## src/rtl/mdu_iter.sv

```systemverilog
// mdu_iter: iterative RV64M/RV32M multiply/divide unit with valid/ready handshake and tag passthrough.
// Optional MDU_EARLY_OUT_EN: divide-by-zero, signed overflow and multiply-by-zero finish at accept.
module mdu_iter #(
    parameter int XLEN  = 64,
    parameter int TAG_W = 5
) (
    input  logic             clk,
    input  logic             reset,
    input  logic             in_valid,
    output logic             in_ready,
    input  logic [3:0]       in_op,
    input  logic [XLEN-1:0]  in_a,
    input  logic [XLEN-1:0]  in_b,
    input  logic [TAG_W-1:0] in_tag,
    input  logic             flush,
    output logic             out_valid,
    input  logic             out_ready,
    output logic [XLEN-1:0]  out_result,
    output logic [TAG_W-1:0] out_tag,
    output logic             busy
);
    localparam int CW = $clog2(XLEN + 1);
    localparam int SH = XLEN - 32;

    typedef enum logic [1:0] {IDLE, CALC, DONE} state_t;

    state_t          state;
    logic [CW-1:0]   cnt;
    logic [XLEN-1:0] q, d, r;
    logic            k_mul, k_rem, k_w, neg_q, neg_r;

    function automatic logic [XLEN-1:0] sx(input logic [XLEN-1:0] v);
        logic signed [XLEN-1:0] t;
        t = v << SH;
        return t >>> SH;
    endfunction

    function automatic logic [XLEN-1:0] zx(input logic [XLEN-1:0] v);
        return (v << SH) >> SH;
    endfunction

    logic            op_mul, op_div, op_rem, op_sgn, op_w, op_zx, op_ok, na, nb, div0;
    logic [XLEN-1:0] ea, eb, ma, mb;

    always_comb begin
        op_mul = in_op == 4'd1 || in_op == 4'd6;
        op_div = in_op == 4'd2 || in_op == 4'd3 || in_op == 4'd7 || in_op == 4'd8;
        op_rem = in_op == 4'd4 || in_op == 4'd5 || in_op == 4'd9 || in_op == 4'd10;
        op_sgn = in_op == 4'd2 || in_op == 4'd4 || in_op == 4'd7 || in_op == 4'd9;
        op_w   = in_op >= 4'd6 && in_op <= 4'd10;
        op_zx  = in_op == 4'd8 || in_op == 4'd10;
        op_ok  = op_mul || op_div || op_rem;
        ea     = op_w ? (op_zx ? zx(in_a) : sx(in_a)) : in_a;
        eb     = op_w ? (op_zx ? zx(in_b) : sx(in_b)) : in_b;
        na     = op_sgn && ea[XLEN-1];
        nb     = op_sgn && eb[XLEN-1];
        ma     = na ? -ea : ea;
        mb     = nb ? -eb : eb;
        div0   = eb == '0;
    end

`ifdef MDU_EARLY_OUT_EN
    logic            ovf, early;
    logic [XLEN-1:0] early_res;
    assign ovf       = op_sgn && eb == '1 &&
                       ea == (op_w ? sx(XLEN'(32'h8000_0000)) : {1'b1, {(XLEN-1){1'b0}}});
    assign early     = op_mul ? (ea == '0 || eb == '0) : (op_div || op_rem) && (div0 || ovf);
    assign early_res = op_mul ? '0 : div0 ? (op_rem ? ea : '1) : (op_rem ? '0 : ea);
`else
    logic            early;
    logic [XLEN-1:0] early_res;
    assign early     = 1'b0;
    assign early_res = '0;
`endif

    // One radix-2 step: shift-add for multiply, restoring subtract for divide.
    logic [XLEN:0]   rs, rt;
    logic            ge;
    logic [XLEN-1:0] q_n, d_n, r_n, raw, res;

    always_comb begin
        rs  = {r, q[XLEN-1]};
        rt  = rs - {1'b0, d};
        ge  = !rt[XLEN];
        q_n = k_mul ? q >> 1 : {q[XLEN-2:0], ge};
        d_n = k_mul ? d << 1 : d;
        r_n = k_mul ? r + (q[0] ? d : '0) : (ge ? rt[XLEN-1:0] : rs[XLEN-1:0]);
        raw = k_mul ? r_n : k_rem ? (neg_r ? -r_n : r_n) : (neg_q ? -q_n : q_n);
        res = k_w ? sx(raw) : raw;
    end

    assign in_ready = state == IDLE;
    assign busy     = state != IDLE;

    always_ff @(posedge clk) begin
        if (reset) begin
            state      <= IDLE;
            out_valid  <= 1'b0;
            out_result <= '0;
            out_tag    <= '0;
            cnt        <= '0;
            q          <= '0;
            d          <= '0;
            r          <= '0;
            k_mul      <= 1'b0;
            k_rem      <= 1'b0;
            k_w        <= 1'b0;
            neg_q      <= 1'b0;
            neg_r      <= 1'b0;
        end else if (flush) begin
            state     <= IDLE;
            out_valid <= 1'b0;
        end else begin
            case (state)
                IDLE: if (in_valid) begin
                    out_tag <= in_tag;
                    k_mul   <= op_mul;
                    k_rem   <= op_rem;
                    k_w     <= op_w;
                    neg_q   <= (na ^ nb) && !div0;
                    neg_r   <= na;
                    // W dividends are left-aligned so 32 iterations consume all their bits
                    q       <= op_mul ? eb : ma << (op_w ? SH : 0);
                    d       <= op_mul ? ea : mb;
                    r       <= '0;
                    cnt     <= op_w ? CW'(32) : CW'(XLEN);
                    if (!op_ok || early) begin
                        state      <= DONE;
                        out_valid  <= 1'b1;
                        out_result <= op_ok ? (op_w ? sx(early_res) : early_res) : '0;
                    end else begin
                        state <= CALC;
                    end
                end
                CALC: begin
                    q   <= q_n;
                    d   <= d_n;
                    r   <= r_n;
                    cnt <= cnt - CW'(1);
                    if (cnt == CW'(1)) begin
                        state      <= DONE;
                        out_valid  <= 1'b1;
                        out_result <= res;
                    end
                end
                DONE: if (out_ready) begin
                    state     <= IDLE;
                    out_valid <= 1'b0;
                end
                default: state <= IDLE;
            endcase
        end
    end
endmodule

```

## config.mk

```make
export PLATFORM = asap7
export DESIGN_NAME = mdu_iter
export DESIGN_NICKNAME = d
export VERILOG_FILES = /design/src/rtl/mdu_iter.sv
export SDC_FILE = /design/constraint.sdc
export NUM_CORES = 2
export LEC_CHECK = 0
export BUFFER_PORTS_ARGS = -buffer_cell BUFx2_ASAP7_75t_R
export CORE_UTILIZATION = 40
export CORNER = BC
export CTS_CLUSTER_SIZE = 25
export DETAILED_ROUTE_END_ITERATION = 7
export PLACE_DENSITY = 0.65
export SLEW_MARGIN = 15
export SYNTH_ARGS = -nofsm -noshare
export SYNTH_HDL_FRONTEND = slang
export SYNTH_SLANG_ARGS = --single-unit
```

## constraint.sdc

```tcl
# times in ps, capacitances in fF
create_clock -name clk -period 670 [get_ports clk]
set_input_delay 33.5 -clock clk [delete_from_list [all_inputs] [get_ports clk]]
set_output_delay 33.5 -clock clk [all_outputs]
set_load 10 [all_outputs]
```

==> metrics.csv <==
stage,metric,value,unit
cells_and_area,Nets,5566,
floorplan,Rows,144,
synthesis,"FFs w/ async S/R, synth",0,
synthesis,Mapped Area,610,sq um
cells_and_area,Ant. Diodes,0,
synthesis,ys flop type,DFFHQNx1,
synthesis,Post-synth top cells,"616 x AO21x1, 492 x AND2x2, 426 x BUFx2, 389 x XNOR2x2, 304 x INVx1",
place,hpwl dp,16500,um
timing,"Period Utilization, post-route",0.979,
floorplan,Horiz. Die Dim,41.0,um
drt,Detailed Route WL,20700,um
global_routing,number of global-route vias before repair,45900,
timing,Worst Tran Pin Value,242,ps
timing,Worst Skew,9.02,ps
clock_tree,CTS tree,built,
timing,RSZ-0062 raised after global routing,false,
critical_path,Setup CP Type,reg2reg,
cells_and_area,Synth-to-Final Area Change,3.22,%
cells_and_area,post-layout util,0.415,
clock_tree,CTS sink cnt,276,
clock_tree,CTS max path bufs,3,
synthesis,syn avg cell area,0.112,sq um
synthesis,unique cell type count in the Yosys netlist,46,
clock_tree,clock latency on the worst-skew pair,74,ps
cells_and_area,share of layout cells above drive strength 1,0.435,
cells_and_area,"non-filler cells, final",5792,
pwr,switching share of power,0.376,
global_routing,first-pass GRT wire length,29100,um
synthesis,most common cell in the netlist,AO21x1,
clock_tree,H-tree levels,1,
job,# Max-Cap Violations,0,
global_routing,largest net degree at the start of global routing,149,
drt,Post-DRT Antenna Nets,0,
pwr,combinational share of power,0.491,
timing,Final min period,656,ps
pwr,maximum VDD drop,2.23,mV
drt,DRT iter0 DRCs,1747,
pwr,Flop pwr share,0.289,
place,RD Place Congestion,0.651,
pwr,leak pwr,482,nW
clock_tree,Post-CTS Setup Inserts,0,
timing,Max Clock Freq,1520,MHz
synthesis,Synth warnings,1,
timing,relative slew slack,0.244,
clock_tree,clock slew at reported path FFs,18,ps
floorplan,Initial Util,0.402,
drt,drt first pass iters,5,
floorplan,core area,1520,sq um
critical_path,Startpoint Class,register,
place,port bufs,213,
drt,DRC viols,0,
synthesis,"Seq/Total Area, Yosys",0.132,
synthesis,Yosys top cell area share,0.132,
pwr,Int Power,1.51,mW
drt,via count,54800,
floorplan,IO Count,214,
synthesis,top post-synthesis cells by area,"DFFHQNx1 13%, XNOR2x2 10%, AO21x1 8.8%",
synthesis,flop and latch count out of synthesis,276,
global_routing,Overflow after GRT,0,
critical_path,CP max FO,26,
timing,"Hold Vio Cnt, Final",0,
floorplan,full die area,1680,sq um
run_status,status,finished clean,
global_routing,Total GRT Usage,0.139,
worst_hold_path,HP Class,in2reg,
pwr,clock share of power,0.221,
drt,drt wl/cell,3.58,um
critical_path,Worst setup EP type,register,
timing,setup TNS,0,ps
place,# placed instances,5748,
drt,vias per inst,9.46,
pwr,sw power,909,uW
floorplan,chip height,41.0,um
timing,hold_ws,4.91,ps
timing,Slew Limit Fails,0,
synthesis,synthesized net count,5575,
pwr,Power Dens Cells,3840,nW/um^2
clock_tree,CTS Root Cell,BUFx8,
critical_path,Crit path arrival time,709,ps
critical_path,CP required,723,ps
timing,setup violators final,0,
synthesis,Yosys top cell by area,DFFHQNx1,
clock_tree,total CTS buffers,17,
synthesis,Gate Count Post-Synth,5431,
[placed cells by master, fill, tap and decap left out, drive strengths merged, types with 7 or more instances in the layout]
| master | netlist | routed |
|---|---|---|
| AO22 | 42 | 42 |
| OAI22 | 53 | 53 |
| OA21 | 286 | 286 |
| AO221 | 101 | 101 |
| NAND2 | 302 | 302 |
| AOI221 | 11 | 11 |
| AND3 | 284 | 284 |
| NAND3 | 12 | 12 |
| AO211 | 17 | 17 |
| OA211 | 251 | 251 |
| AOI211 | 67 | 67 |
| AND5 | 35 | 35 |
| OA22 | 23 | 23 |
| XNOR2 | 391 | 391 |
| BUF | 448 | 445 |
| XOR2 | 102 | 102 |
| OR5 | 39 | 39 |
| NOR3 | 18 | 18 |
| AO32 | 62 | 62 |
| OA222 | 9 | 9 |
| AOI22 | 7 | 7 |
| NOR2 | 181 | 181 |
| MAJ | 61 | 61 |
| OA31 | 39 | 39 |
| DFFHQN | 276 | 276 |
| AO31 | 16 | 16 |
| OR3 | 243 | 243 |
| AND4 | 99 | 99 |
| AND2 | 493 | 493 |
| OR2 | 194 | 194 |
| OA33 | 9 | 9 |
| OR4 | 109 | 109 |
| AO21 | 617 | 617 |
| INV | 308 | 311 |
| AO222 | 7 | 7 |
| OAI21 | 94 | 94 |
| AOI21 | 121 | 121 |
[logic make-up (layout without fill, tap and decap cells)]
kind of cell / count (synthesis) / after routing / synth area share
buffers and inverters: 756 / 756 / 0.0767
flip-flops: 276 / 276 / 0.132
adder cells (fa/ha/maj): 63 / 63 / 0.0138
AO/OA/AOI/OAI: 1834 / 1834 / 0.347
XOR/XNOR: 493 / 493 / 0.130
AND/OR/NAND/NOR: 2009 / 2009 / 0.300
[state kept, by name (all words and copies together), names as in the netlist, 2 cells and up]
signal	flops
d	64
out_result	64
q	64
r	64
cnt	7
out_tag	5
state	2
[power groups by stage]
stage / sequential [mW] / combinational, mW / clock (mW)
2_1_floorplan: 0.703 / 0.997 / 0
3_3_place_gp: 0.718 / 1.15 / 0
3_5_place_dp: 0.718 / 1.16 / 0
4_1_cts: 0.698 / 1.16 / 0.530
5_1_grt: 0.699 / 1.21 / 0.547
6_report: 0.698 / 1.19 / 0.533
[routing by layer]
metal  share of wire  GRT usage  wire length (um)
M7                 0  0.0000326                 0
M6                 0          0                 0
M5             0.037     0.0324               761
M4              0.16     0.0568              3250
M3              0.46      0.271              9590
M2              0.34      0.317              7110
[worst max-delay path: stages (launching register included)]
cell and delay (ps):
DFFHQNx1 41, INVx1 14, AND2x2 19, FAx1 22, INVx1 12, MAJx2 23
AOI21x1 14, AO21x2 24, AO221x1 35, AOI221x1 30, OR3x1 37, BUFx6f 23
AO21x1 38, AOI211x1 17, OA31x2 33, AND4x1 32, AND5x1 34, AO31x2 23
XNOR2x1 20, AOI221x1 34, OR2x2 39, AND2x2 23, OA211x2 25, AOI211x1 11
[timing repair]
action | in CTS | in global routing
hold buffers | 13 | 0
endpoints found under the hold margin | 12 | 0
resized for setup | 0 | 1
setup endpoints to repair | 0 | 1
[cell type report]
type | count | area [sq um]
clock buffers | 25 | 6.66
clock inverters | 3 | 0.292
fillers | 7676 | 886
inverters | 308 | 13.6
multi-input cells | 4399 | 483
flip-flops and latches | 276 | 80.6
well taps | 361 | 10.5
repair buffers | 420 | 35.0
[final timing paths]
| path | startpoint | end | slack, ps | depth (start not counted) |
|---|---|---|---|---|
| setup / recovery | d[0] | out_result[50] | 14 | 23 |
| hold / removal | in_a[4] | d[4] | 5 | 3 |
| setup reg to reg | d[0] | out_result[50] | 14 | 23 |
| hold reg to reg | q[22] | q[22] | 42 | 1 |
[through the flow]
step	setup WS [ps]	instance area, sq um	total power, mW
5_1_grt	0.926	629	2.46
4_1_cts	23.9	628	2.39
6_report	14.0	629	2.42
3_5_place_dp	29.8	621	1.88
2_1_floorplan	1.95	610	1.70
3_3_place_gp	32.4	621	1.87
No activity file was read; power rests on OpenSTA's default activity.
